===== src/rtl/snd_pkg.sv =====
// Shared types, note table and half-period helper for the note synthesizer.
package snd_pkg;

  typedef enum logic [1:0] {
    ST_SILENT = 2'd0,
    ST_GAP    = 2'd1,
    ST_TONE   = 2'd2
  } state_e;

  localparam logic [3:0] NOTE_REST = 4'd0;

  // Tone frequencies in Hz; index 0 is note code 1 (C4), index 14 is note code 15 (C6).
  localparam logic [14:0][10:0] FREQ_HZ = {
    11'd1047, 11'd988, 11'd880, 11'd784, 11'd698, 11'd659, 11'd587, 11'd523,
    11'd494,  11'd440, 11'd392, 11'd349, 11'd330, 11'd294, 11'd262
  };

  // Clocks per half period of a note; the rest code has no period.
  function automatic int unsigned half_period(input logic [3:0] note, input int unsigned clk_hz);
    int unsigned f;
    int unsigned res;
    res = 0;
    if (note != NOTE_REST) begin
      f   = 32'(FREQ_HZ[note - 4'd1]);
      res = clk_hz / (2 * f);
    end
    return res;
  endfunction

endpackage


===== src/rtl/note_env.sv =====
// Volume envelope: a level that decays in steps down to a floor, plus the
// 3-bit PWM counter that gates the square wave against that level.
module note_env
  import snd_pkg::*;
#(
  parameter int unsigned DECAY_CYCLES = 5_000_000,
  parameter int unsigned MIN_LEVEL    = 2
) (
  input  logic clk,
  input  logic rst_n,
  input  logic start,
  input  logic run,
  output logic gate
);

  localparam int unsigned      DW         = (DECAY_CYCLES > 1) ? $clog2(DECAY_CYCLES) : 1;
  localparam logic [DW-1:0]    DECAY_LAST = DW'(DECAY_CYCLES - 1);
  localparam logic [2:0]       FLOOR      = 3'(MIN_LEVEL);

  logic [2:0]    level_q, level_d;
  logic [2:0]    pwm_q, pwm_d;
  logic [DW-1:0] decay_q, decay_d;

  // start re-arms a fresh note at full level; run advances PWM and decay while the tone plays.
  always_comb begin
    level_d = level_q;
    pwm_d   = pwm_q;
    decay_d = decay_q;
    if (start) begin
      level_d = 3'd7;
      pwm_d   = 3'd0;
      decay_d = '0;
    end else if (run) begin
      pwm_d = pwm_q + 3'd1;
      if (decay_q == DECAY_LAST) begin
        decay_d = '0;
        if (level_q > FLOOR) level_d = level_q - 3'd1;
      end else begin
        decay_d = decay_q + DW'(1);
      end
    end
  end

  // Envelope state registers.
  always_ff @(posedge clk or negedge rst_n) begin
    if (!rst_n) begin
      level_q <= 3'd0;
      pwm_q   <= 3'd0;
      decay_q <= '0;
    end else begin
      level_q <= level_d;
      pwm_q   <= pwm_d;
      decay_q <= decay_d;
    end
  end

  // Duty cycle is level/8; level 0 keeps the gate shut.
  assign gate = (pwm_q < level_q);

endmodule


===== src/rtl/note_synth.sv =====
// Note-code synthesizer: articulation gap, square-wave tone generator with
// decaying PWM envelope, and registered mute on the buzzer output.
module note_synth
  import snd_pkg::*;
#(
  parameter int unsigned CLK_HZ       = 50_000_000,
  parameter int unsigned GAP_CYCLES   = 2_500_000,
  parameter int unsigned DECAY_CYCLES = 5_000_000,
  parameter int unsigned MIN_LEVEL    = 2
) (
  input  logic       clk,
  input  logic       rst_n,
  input  logic [3:0] note,
  input  logic       mute,
  output logic       wave,
  output logic       playing
);

  // C4 has the longest half period, so it sets the counter width.
  localparam int unsigned   HW       = $clog2(half_period(4'd1, CLK_HZ) + 1);
  localparam int unsigned   GW       = (GAP_CYCLES > 1) ? $clog2(GAP_CYCLES) : 1;
  localparam logic [GW-1:0] GAP_LOAD = GW'(GAP_CYCLES - 1);

  // Reload values (HALF-1) per note code, all elaboration-time constants.
  logic [15:0][HW-1:0] half_tbl;
  for (genvar g = 0; g < 16; g++) begin : g_half
    if (g == 0) begin : g_rest
      assign half_tbl[g] = '0;
    end else begin : g_note
      assign half_tbl[g] = HW'(half_period(4'(g), CLK_HZ) - 32'd1);
    end
  end

  state_e        state_q, state_d;
  logic [3:0]    note_q, note_d;
  logic [GW-1:0] gap_q, gap_d;
  logic [HW-1:0] half_q, half_d;
  logic          phase_q, phase_d;
  logic          wave_q, playing_q;
  logic          env_start, env_run, env_gate;

  // Sequencing: a note change always wins over gap expiry, so the gap restarts.
  always_comb begin
    state_d   = state_q;
    note_d    = note_q;
    gap_d     = gap_q;
    half_d    = half_q;
    phase_d   = phase_q;
    env_start = 1'b0;
    case (state_q)
      ST_SILENT: begin
        if (note != NOTE_REST) begin
          note_d  = note;
          gap_d   = GAP_LOAD;
          state_d = ST_GAP;
        end
      end
      ST_GAP: begin
        if (note == NOTE_REST) begin
          state_d = ST_SILENT;
        end else if (note != note_q) begin
          note_d = note;
          gap_d  = GAP_LOAD;
        end else if (gap_q == '0) begin
          state_d   = ST_TONE;
          half_d    = half_tbl[note_q];
          phase_d   = 1'b1;
          env_start = 1'b1;
        end else begin
          gap_d = gap_q - GW'(1);
        end
      end
      ST_TONE: begin
        if (half_q == '0) begin
          half_d  = half_tbl[note_q];
          phase_d = ~phase_q;
        end else begin
          half_d = half_q - HW'(1);
        end
        if (note == NOTE_REST) begin
          state_d = ST_SILENT;
        end else if (note != note_q) begin
          note_d  = note;
          gap_d   = GAP_LOAD;
          state_d = ST_GAP;
        end
      end
      default: state_d = ST_SILENT;
    endcase
  end

  assign env_run = (state_q == ST_TONE);

  note_env #(
    .DECAY_CYCLES(DECAY_CYCLES),
    .MIN_LEVEL   (MIN_LEVEL)
  ) u_env (
    .clk  (clk),
    .rst_n(rst_n),
    .start(env_start),
    .run  (env_run),
    .gate (env_gate)
  );

  // Sequencer and tone-generator state.
  always_ff @(posedge clk or negedge rst_n) begin
    if (!rst_n) begin
      state_q <= ST_SILENT;
      note_q  <= NOTE_REST;
      gap_q   <= '0;
      half_q  <= '0;
      phase_q <= 1'b0;
    end else begin
      state_q <= state_d;
      note_q  <= note_d;
      gap_q   <= gap_d;
      half_q  <= half_d;
      phase_q <= phase_d;
    end
  end

  // Output registers; mute only masks the pin, the tone keeps advancing underneath.
  always_ff @(posedge clk or negedge rst_n) begin
    if (!rst_n) begin
      wave_q    <= 1'b0;
      playing_q <= 1'b0;
    end else begin
      wave_q    <= (state_q == ST_TONE) & phase_q & env_gate & ~mute;
      playing_q <= (state_q == ST_TONE);
    end
  end

  assign wave    = wave_q;
  assign playing = playing_q;

endmodule

===== config.mk =====
export PLATFORM = asap7
export DESIGN_NAME = note_synth
export DESIGN_NICKNAME = d
export VERILOG_FILES = /design/src/rtl/snd_pkg.sv /design/src/rtl/note_env.sv /design/src/rtl/note_synth.sv
export SDC_FILE = /design/constraint.sdc
export NUM_CORES = 1
export LEC_CHECK = 0
export BUFFER_PORTS_ARGS = -buffer_cell BUFx3_ASAP7_75t_R
export CORE_UTILIZATION = 45
export CORNER = BC
export CTS_CLUSTER_SIZE = 28
export DETAILED_ROUTE_END_ITERATION = 6
export SLEW_MARGIN = 20
export SYNTH_ARGS = -nofsm -noshare
export SYNTH_HDL_FRONTEND = slang
export SYNTH_SLANG_ARGS = --single-unit

===== constraint.sdc =====
# times in ps, capacitances in fF
create_clock -name clk -period 225 [get_ports clk]
set_input_delay 0 -clock clk [delete_from_list [all_inputs] [get_ports clk]]
set_output_delay 0 -clock clk [all_outputs]
set_load 1 [all_outputs]

==> metrics, run 1 <==
number of buffers inserted by port buffering 8; CTS tree built; leakage power 0.05757 uW; mean routed wirelength per cell 1.863 um; largest cells by area after synthesis DFFASRHQNx1_ASAP7_75t_R (39%), AO21x1_ASAP7_75t_R (7.0%), OA21x2_ASAP7_75t_R (4.2%), AND2x2_ASAP7_75t_R (3.8%), XNOR2x2_ASAP7_75t_R (3.4%); total power divided by cell area 11240 mW/mm2; Die Ht 14.98 um; total DRC errors in the routed layout 0; worst reg2reg path startpoint note_q[2]; data arrival time of the critical path 267 ps; area added between synthesis and finish 20.33%; share of total power consumed by net switching 31.59%; kind of critical path flip-flop to flip-flop; half-perimeter wire length after placement 1.046 mm; Worst R2R End u_env.decay_q[4]; total number of nets in the final design 716; global-route usage over all layers 8.137%; number of standard cells after synthesis 547; area occupied by registers 29.19 um2; Critical-path top delay cell DFFASRHQNx1_ASAP7_75t_R; fmax 4299 MHz; violated checks hold timing, setup timing; worst slack after detailed placement -7.504 ps; post-synthesis cell type with the largest combined area DFFASRHQNx1_ASAP7_75t_R; core region area 163.8 um2; proportion of power drawn by the clock network 39.6%; switching power summed over all nets 323.9 uW; synthesized area per cell 0.1386 um2; type of destination of the critical path flip-flop; RSZ-0062 raised after global routing true; routability congestion estimate 0.5466; primary flip-flop cell chosen by synthesis mapping DFFASRHQNx1_ASAP7_75t_R; Hold Violations, Final 5; time the worst path needs with I/O delays and setup 232.6 ps; actual transition at the worst max-transition pin 182.7 ps; clock tree root driver cell BUFx4_ASAP7_75t_R; diode count 0; Internal Power 701.3 uW; startpoint type of the worst setup path flip-flop; cell depth of the worst flop-to-flop path 7; most heavily used metal layer in global routing M2; Worst Hold Slack -2.753 ps; sequential share of the synthesized area 38.51%; number of synthesized register bits 77; fraction of M2 tracks used by global routing 18.64%; worst slew margin relative to its limit 42.91%; effective utilization at floorplan 46.27%; largest net degree at the start of global routing 69; top cell type's share of synthesized area 38.51%; async set-reset flop share out of synthesis 100.0%; htree depth 3; outcome finished, violations left; pins over their slew limit 0; remaining global-route overflow 0; TritonRoute pass-1 iters 3; critical path's largest stage delay 46 ps; Boundary Pins 9; fraction of M3 tracks used by global routing 17.29%; worst endpoint required time 260 ps; sinks on the clock net 77; Detail Route Antenna Nets 0; area of the die 224.3 um2; final-layout fill cell count 871; Period Utilization, post-route 103.4%; final core utilization 55.68%; flop2flop setup slack -8 ps; Vias 5627; chain of cells forming the critical path XOR2x2, AND5x2, AND5x2, BUFx3, OA211x2, XNOR2x2, AND2x2; wirelength, routed 1.505 mm; first-pass GRT wire length 2.402 mm; footprint of the multi-input gates 41.39 um2; standard-cell row count 47; Synth cell types 39; largest driver fanout on the critical path 5; CTS buffer count 9; Flop pwr share 37.7%; fraction of final layout cells sized beyond drive strength 1 34.17%; Iteration-0 DRC Markers 170; dominant cell type by count on the critical path AND5x2_ASAP7_75t_R; total of warnings raised by yosys 1; horizontal extent of the die 14.98 um; post-synth design cell area 75.79 um2; max cap viols 0; maximum resistive drop on vdd 0.004606 V; post-route clock skew 3.457 ps; Final WS setup -7.620 ps; class of the worst hold path input pin to async pin; Combinational Power Share 22.7%; via count of the first global-routing pass 5092; Setup-failing EPs final 21; grt M4 use 1.380%; post-layout power 1025 uW; clock transition at the registers of the reported paths 19 ps; Max Buffers Root-to-Sink 2; clock network latency to the later pin of the worst-skew pair 48 ps; number of vias per cell 6.964; beginning of the critical path note_q[2]
[metrics by stage]
stage          TNS (ps)  hold slack [ps]  cell area, um2  std cells
2_1_floorplan    -398.4           -16.90           79.46        623
3_3_place_gp     -43.40            14.46           86.15        764
3_5_place_dp     -86.02            14.72           86.15        764
4_1_cts          -58.33           0.1117           89.96        799
5_1_grt          -198.2            4.352           91.20        808
6_report         -71.50           -2.753           91.20        808
[layer usage]
layer / wire (um) / vias up / share of wire (%)
M7: 0 / - / 0
M6: 0 / 0 / 0
M5: 26 / 0 / 1.7
M4: 75 / 21 / 5.0
M3: 809 / 204 / 54
M2: 594 / 3220 / 39
M1: - / 2182 / -
[placed cells by master, fill, tap and decap left out, types with 2 or more instances in the layout]
| cell | n |
|---|---|
| BUFx2_ASAP7_75t_R | 19 |
| AND5x2_ASAP7_75t_R | 5 |
| BUFx4f_ASAP7_75t_R | 2 |
| DFFASRHQNx1_ASAP7_75t_R | 77 |
| OR2x2_ASAP7_75t_R | 4 |
| AND4x1_ASAP7_75t_R | 21 |
| AND3x1_ASAP7_75t_R | 24 |
| OAI22x1_ASAP7_75t_R | 12 |
| AND2x4_ASAP7_75t_R | 2 |
| NOR2x1_ASAP7_75t_R | 23 |
| TIEHIx1_ASAP7_75t_R | 77 |
| NAND3x1_ASAP7_75t_R | 3 |
| BUFx3_ASAP7_75t_R | 77 |
| BUFx6f_ASAP7_75t_R | 10 |
| NAND2x1_ASAP7_75t_R | 28 |
| AND2x2_ASAP7_75t_R | 31 |
| OR4x1_ASAP7_75t_R | 9 |
| AOI21x1_ASAP7_75t_R | 11 |
| XOR2x2_ASAP7_75t_R | 7 |
| AOI22x1_ASAP7_75t_R | 10 |
| BUFx4_ASAP7_75t_R | 9 |
| OR5x1_ASAP7_75t_R | 3 |
| OA211x2_ASAP7_75t_R | 13 |
| AO22x1_ASAP7_75t_R | 4 |
| BUFx12_ASAP7_75t_R | 3 |
| OA21x2_ASAP7_75t_R | 31 |
| AO32x1_ASAP7_75t_R | 6 |
| INVx1_ASAP7_75t_R | 53 |
| AO21x1_ASAP7_75t_R | 60 |
| MAJx2_ASAP7_75t_R | 2 |
| OAI21x1_ASAP7_75t_R | 16 |
| OR3x1_ASAP7_75t_R | 20 |
| XNOR2x2_ASAP7_75t_R | 16 |
| AND5x1_ASAP7_75t_R | 5 |
| NOR3x1_ASAP7_75t_R | 5 |
[state kept, by name, summed over array words and instances, names as in the netlist]
register / flops
u_env.decay_q: 23
gap_q: 22
half_q: 17
note_q: 4
u_env.level_q: 3
u_env.pwm_q: 3
state_q: 2
phase_q: 1
playing: 1
wave: 1
[worst max-delay path by stage]
stage	endpoint	slack, ps	cells after the start
after global placement	u_env.decay_q[19]	-5	7
final	u_env.decay_q[4]	-8	7
after CTS	u_env.decay_q[4]	-6	7
after global routing	u_env.decay_q[4]	-11	7
after floorplan	half_q[14]	-20	8
after detailed placement	half_q[1]	-8	7
[logic make-up (layout without fill, tap and decap cells)]
group | count (synthesis) | in the layout | synth area share [%]
adders and majority gates | 2 | 2 | 0.3463
DFF | 77 | 77 | 38.51
buffers and inverters | 88 | 179 | 7.407
and+or+nand+nor | 188 | 188 | 24.59
xor gates and xnor gates | 23 | 23 | 4.867
AOI/OAI and AO/OA | 168 | 168 | 24.22
other | 1 | 77 | 0.05771
[power by group through the flow]
stage | sequential [uW] | combinational [uW] | clock (uW)
floorplan | 397 | 192 | 0
global placement | 398 | 222 | 0
detailed placement | 399 | 223 | 0
CTS | 387 | 231 | 411
global route | 387 | 243 | 426
finish | 387 | 232 | 406
[worst max-delay path, delay by kind of cell, from the launching register on]
kind,cells,cell delay [ps]
compound gates,1,20
xor+xnor,2,49
buf+inv,1,20
flops,1,46
simple gates,3,83
[synth_stat cells, types with 2 or more instances]
cell / number
DFFASRHQNx1_ASAP7_75t_R: 77
AO21x1_ASAP7_75t_R: 61
INVx1_ASAP7_75t_R: 54
AND2x2_ASAP7_75t_R: 33
OA21x2_ASAP7_75t_R: 31
NAND2x1_ASAP7_75t_R: 29
AND3x1_ASAP7_75t_R: 24
NOR2x1_ASAP7_75t_R: 23
AND4x1_ASAP7_75t_R: 21
BUFx2_ASAP7_75t_R: 21
OR3x1_ASAP7_75t_R: 20
OAI21x1_ASAP7_75t_R: 16
XNOR2x2_ASAP7_75t_R: 16
OA211x2_ASAP7_75t_R: 13
OAI22x1_ASAP7_75t_R: 12
AOI21x1_ASAP7_75t_R: 11
AOI22x1_ASAP7_75t_R: 10
OR4x1_ASAP7_75t_R: 9
BUFx6f_ASAP7_75t_R: 7
XOR2x2_ASAP7_75t_R: 7
AND5x1_ASAP7_75t_R: 6
AO32x1_ASAP7_75t_R: 6
BUFx3_ASAP7_75t_R: 5
NOR3x1_ASAP7_75t_R: 5
OR2x2_ASAP7_75t_R: 5
AND5x2_ASAP7_75t_R: 4
AO22x1_ASAP7_75t_R: 4
NAND3x1_ASAP7_75t_R: 3
OR5x1_ASAP7_75t_R: 3
MAJx2_ASAP7_75t_R: 2
[cell type report]
type / instances / share of cell area, %
clock buffers: 13 / 1.966
clock inverters: 3 / 0.2878
inverters: 54 / 2.606
multi-input cells: 381 / 45.39
flip-flops and latches: 77 / 32.01
well taps: 94 / 3.006
tie cells: 77 / 3.693
repair buffers: 109 / 11.05
[repair_timing]
action                                 4_1_cts  5_1_grt
pin swaps                                    1        7
setup endpoints to repair                   37       42
setup buffers                                0        7
resized for setup                           12       10
cloned                                       1        1
hold buffers                                18        1
endpoints found under the hold margin       82        1
(Power assumes the default switching activity.)
==> run 2: changes to the inputs <==
--- a/config.mk
+++ b/config.mk
@@ -10,6 +10,7 @@
 export CORNER = BC
 export CTS_CLUSTER_SIZE = 28
 export DETAILED_ROUTE_END_ITERATION = 6
+export PLACE_DENSITY_LB_ADDON = 0.2
 export SLEW_MARGIN = 20
 export SYNTH_ARGS = -nofsm -noshare
 export SYNTH_HDL_FRONTEND = slang
==> constraint.sdc (replaced) <==
# times in ps, capacitances in fF
create_clock -name clk -period 225 [get_ports clk]
set_input_delay 11.25 -clock clk [delete_from_list [all_inputs] [get_ports clk]]
set_output_delay 11.25 -clock clk [all_outputs]
set_load 1 [all_outputs]
==> run 2 against run 1 <==
Effect of this change: the run ends with setup timing unresolved; sequential power barely moved; non-clock buffer count rose by 2; final cell count grew 0.37%; clock skew barely moved.
==> metrics, run 2 (synthesized netlist as in run 1, its figures left out) <==
clock network latency to the later pin of the worst-skew pair 48 ps; most common library cell in the layout ignoring fill and taps BUFx3_ASAP7_75t_R; Boundary Pins 9; maximum resistive drop on vdd 0.004464 V; CTS buffer count 9; largest net degree at the start of global routing 78; time the worst path needs with I/O delays and setup 235.0 ps; Critical-path top delay cell DFFASRHQNx1_ASAP7_75t_R; startpoint type of the worst setup path flip-flop; core region area 163.8 um2; CTS tree built; horizontal extent of the die 14.98 um; critical path's largest stage delay 46 ps; Hold Violations, Final 0; post-route clock skew 3.505 ps; max cap viols 0; area of the die 224.3 um2; Final WS setup -10.02 ps; largest registers u_env.decay_q x23, gap_q x22, half_q x17; worst slack after detailed placement -7.296 ps; number of vias per cell 7.096; most frequent cells in the layout BUFx3_ASAP7_75t_R (81), DFFASRHQNx1_ASAP7_75t_R (77), TIEHIx1_ASAP7_75t_R (77); clock tree root driver cell BUFx4_ASAP7_75t_R; half-perimeter wire length after placement 1.091 mm; htree depth 3; kind of critical path flip-flop to flip-flop; leakage power 0.05813 uW; area added between synthesis and finish 20.68%; mean routed wirelength per cell 1.894 um; type of destination of the critical path flip-flop; Worst R2R End half_q[6]; TritonRoute pass-1 iters 4; global-route usage over all layers 8.428%; fraction of final layout cells sized beyond drive strength 1 34.45%; Iteration-0 DRC Markers 125; class of the worst hold path input pin to async pin; remaining global-route overflow 0; dominant cell type by count on the critical path AND5x2_ASAP7_75t_R; clock transition at the registers of the reported paths 18 ps; total power divided by cell area 11020 mW/mm2; total number of nets in the final design 719; actual transition at the worst max-transition pin 131.8 ps; Max Buffers Root-to-Sink 2; register ranked first by flip-flop count u_env.decay_q; worst slew margin relative to its limit 58.82%; sinks on the clock net 77; flop2flop setup slack -10 ps; fmax 4255 MHz; chain of cells forming the critical path XOR2x2, AND5x2, AND5x2, NOR2x1, BUFx3, AO21x1, AOI22x1; largest driver fanout on the critical path 8; worst reg2reg path startpoint note_q[2]; routability congestion estimate 0.5453; effective utilization at floorplan 46.27%; Vias 5755; Period Utilization, post-route 104.5%; RSZ-0062 raised after global routing true; Worst Hold Slack 1.132 ps; worst endpoint required time 259 ps; placed instance area 86.79 um2; first-pass GRT wire length 2.487 mm; Die Ht 14.98 um; via count of the first global-routing pass 5206; violated checks setup timing; number of buffers inserted by port buffering 8; diode count 0; total DRC errors in the routed layout 0; data arrival time of the critical path 269 ps; Setup-failing EPs final 31; outcome finished, violations left; cell depth of the worst flop-to-flop path 7; final core utilization 55.84%; cell area after layout 91.46 um2; standard-cell row count 47; pins over their slew limit 0; Detail Route Antenna Nets 0; wirelength, routed 1.536 mm; setup tns final -225.9 ps; number of flip-flops under the largest register name 23
-- run 2: cell count changes in the layout (fill, tap and decap cells not counted), sizes merged --
cell	delta
BUF	+3
NOR2	+1
INV	-1
-- run 2: critical path, delay by kind of cell (launching register included) --
kind | cells | cell delay (ps)
AND/OR/NAND/NOR | 3 | 88
flip-flops | 1 | 46
AO/OA/AOI/OAI | 2 | 30
XOR/XNOR | 1 | 29
buffers and inverters | 1 | 25
-- run 2: per-layer routing --
metal	routed length, um	vias to the layer above	track usage [%]
M1	-	2189	-
M2	582	3234	19.66
M3	810	310	17.80
M4	120	22	1.345
M5	22	0	2.018
M6	0	0	0
M7	0	-	0
-- run 2: worst max-delay path by stage --
stage	startpoint	endpoint	slack (ps)	cells past startpoint
6_report	note_q[2]	half_q[6]	-10	7
5_1_grt	note_q[2]	half_q[6]	-16	7
4_1_cts	note_q[2]	u_env.decay_q[11]	-10	7
3_5_place_dp	note_q[2]	half_q[0]	-7	7
3_3_place_gp	note_q[2]	u_env.decay_q[16]	-4	7
2_1_floorplan	gap_q[13]	half_q[14]	-20	8
-- run 2: per-stage QoR --
stage / power [uW] / instances
after floorplan: 589.4 / 623
after global routing: 1040 / 811
final: 1008 / 811
after CTS: 1013 / 805
after detailed placement: 625.2 / 768
after global placement: 623.8 / 768
-- run 2: report_power, final --
group          switching (uW)  total, uW  internal, uW  leakage (uW)
Clock                     181        386           205       0.00159
Sequential               3.28        387           383       0.00909
Combinational             129        235           105        0.0475
-- run 2: final cells by class --
class	instances	area [um2]
timing repair buffer	111	10.51
clock inverter	2	0.1458
sequential	77	29.19
fill	882	72.32
tap	94	2.741
multi-input combinational	382	41.31
tie	77	3.368
inverter	54	2.391
clock buffer	14	1.808
-- run 2: timing repair --
item | 4_1_cts | 5_1_grt
cloned | 1 | 1
resized for setup | 10 | 9
setup endpoints to repair | 41 | 50
hold buffers | 13 | 0
pin swaps | 7 | 8
setup buffers | 7 | 5
endpoints found under the hold margin | 82 | 0
==> run 3: changes to the inputs <==
==> constraint.sdc (replaced) <==
# times in ps, capacitances in fF
create_clock -name clk -period 225 [get_ports clk]
set_input_delay 33.75 -clock clk [delete_from_list [all_inputs] [get_ports clk]]
set_output_delay 33.75 -clock clk [all_outputs]
set_load 1 [all_outputs]
==> run 3 against run 2 <==
Effect of this change: the flow still finishes with violations (setup timing); first-iteration DRC count shrank 26%; sequential power is essentially flat; fmax grew 1.6%; clock power shrank 2%; non-clock buffer count shrank 12; clock skew shrank 0.27 ps; core utilization shrank 0.88 points; worst hold slack gained 5.9 ps; via count shrank 2.9%; count of clock-buffer cells in the layout shrank 2; cell area shrank 1.6%; sequential share of layout area grew 0.51 points.
==> metrics, run 3 (synthesized netlist as in run 1, its figures left out) <==
sinks on the clock net 77; worst endpoint required time 270 ps; buffers plus inverters on the worst setup path 1; clock tree root driver cell BUFx4_ASAP7_75t_R; routed length on M4 89 um; standard-cell row count 47; chain of cells forming the critical path XOR2x2, AND5x2, AND5x2, NOR2x1, BUFx6f, OR5x1, AND3x2; worst slew margin relative to its limit 71.37%; fraction of final layout cells sized beyond drive strength 1 33.24%; remaining global-route overflow 0; pins over their slew limit 0; startpoint type of the worst setup path flip-flop; effective utilization at floorplan 46.27%; fmax 4322 MHz; clock network latency to the later pin of the worst-skew pair 48 ps; Critical-path top delay cell DFFASRHQNx1_ASAP7_75t_R; Period Utilization, post-route 102.8%; CTS tree built; horizontal extent of the die 14.98 um; Detail Route Antenna Nets 0; post-route clock skew 3.236 ps; footprint of the multi-input gates 41.14 um2; number of flip-flops under the largest register name 23; total DRC errors in the routed layout 0; Final WS setup -6.359 ps; number of vias per cell 7.001; dominant cell type by count on the critical path AND5x2_ASAP7_75t_R; mean routed wirelength per cell 1.870 um; Die Ht 14.98 um; actual transition at the worst max-transition pin 91.63 ps; RSZ-0062 raised after global routing true; time the worst path needs with I/O delays and setup 231.4 ps; routability congestion estimate 0.5594; Iteration-0 DRC Markers 92; M3 routed wirelength 780 um; outcome finished, violations left; via count of the first global-routing pass 5294; leakage power 0.05665 uW; first-pass GRT wire length 2.449 mm; TritonRoute pass-1 iters 4; number of buffers inserted by port buffering 8; Hold Violations, Final 0; critical path's largest stage delay 46 ps; class of the worst hold path input pin to async pin; area added between synthesis and finish 18.78%; clock transition at the registers of the reported paths 20 ps; gate family responsible for the most delay along the worst path simple AND/OR/NAND/NOR gates; maximum resistive drop on vdd 0.004039 V; kind of critical path flip-flop to flip-flop; Setup-failing EPs final 23; area occupied by registers 29.19 um2; global-route usage over all layers 8.267%; Vias 5587; Boundary Pins 9; max cap viols 0; CTS buffer count 9; setup tns final -87.90 ps; htree depth 3; largest driver fanout on the critical path 13; area of the die 224.3 um2; total power divided by cell area 11080 mW/mm2; Worst Hold Slack 6.992 ps; half-perimeter wire length after placement 1.092 mm; wirelength, routed 1.492 mm; type of destination of the critical path flip-flop; wl on M2 599 um; total number of nets in the final design 706; data arrival time of the critical path 276 ps; core region area 163.8 um2; most frequent cells in the layout BUFx3_ASAP7_75t_R (83), DFFASRHQNx1_ASAP7_75t_R (77), TIEHIx1_ASAP7_75t_R (77); register ranked first by flip-flop count u_env.decay_q; final-layout fill cell count 873; diode count 0; violated checks setup timing; largest net degree at the start of global routing 57; Max Buffers Root-to-Sink 2; largest registers u_env.decay_q x23, gap_q x22, half_q x17; most common library cell in the layout ignoring fill and taps BUFx3_ASAP7_75t_R
## run 3: routing by layer
layer	GRT usage [%]	up-vias	share of wire (%)
M1	-	2162	-
M2	19.50	3208	40
M3	17.28	198	52
M4	1.311	19	6.0
M5	2.072	0	1.5
M6	0	0	0
M7	0	-	0
## run 3: worst paths after layout
kind	from	endpoint	slack, ps	depth (start not counted)
max	note_q[2]	u_env.decay_q[16]	-6	7
min	rst_n	gap_q[7]	7	3
max reg2reg	note_q[2]	u_env.decay_q[16]	-6	7
min reg2reg	half_q[11]	half_q[11]	39	1
max in group asynchronous	rst_n	u_env.decay_q[16]	158	4
min in group clk	note[2]	note_q[2]	10	3
## run 3: report_power, final
part           internal, uW  switching, uW  total [uW]
Combinational           104            128         232
Clock                   186            193         379
Sequential              383           3.45         386
## run 3: repair_timing
item,in CTS,in global routing
cloned,1,0
setup buffers,10,3
resized for setup,4,4
endpoints found under the hold margin,22,0
endpoints found under the setup margin,29,41
hold buffers,4,0
pin swaps,2,4
## run 3: final cells by class
| type | instances | area share [%] |
|---|---|---|
| multi-input combinational | 381 | 45.71 |
| sequential | 77 | 32.43 |
| timing repair buffer | 99 | 10.33 |
| tie | 77 | 3.741 |
| tap | 94 | 3.045 |
| inverter | 54 | 2.640 |
| clock buffer | 12 | 1.733 |
| clock inverter | 4 | 0.3725 |
## run 3: worst min-delay path, stage by stage
cell and delay [ps]:
BUFx2_ASAP7_75t_R 10, BUFx2_ASAP7_75t_R 11, BUFx3_ASAP7_75t_R 21
## run 3: per-stage QoR
| stage | std cells | power (uW) | setup slack, ps | utilization (%) | cell area (um2) |
|---|---|---|---|---|---|
| 6_report | 798 | 997.8 | -6.359 | 54.96 | 90.02 |
| 5_1_grt | 798 | 1028 | -10.79 | 54.96 | 90.02 |
| 4_1_cts | 795 | 1002 | -4.990 | 54.75 | 89.67 |
| 3_5_place_dp | 764 | 624.9 | -7.988 | 52.78 | 86.44 |
| 3_3_place_gp | 764 | 622.7 | -6.378 | 52.78 | 86.44 |
| 2_1_floorplan | 623 | 589.4 | -20.05 | - | 79.46 |
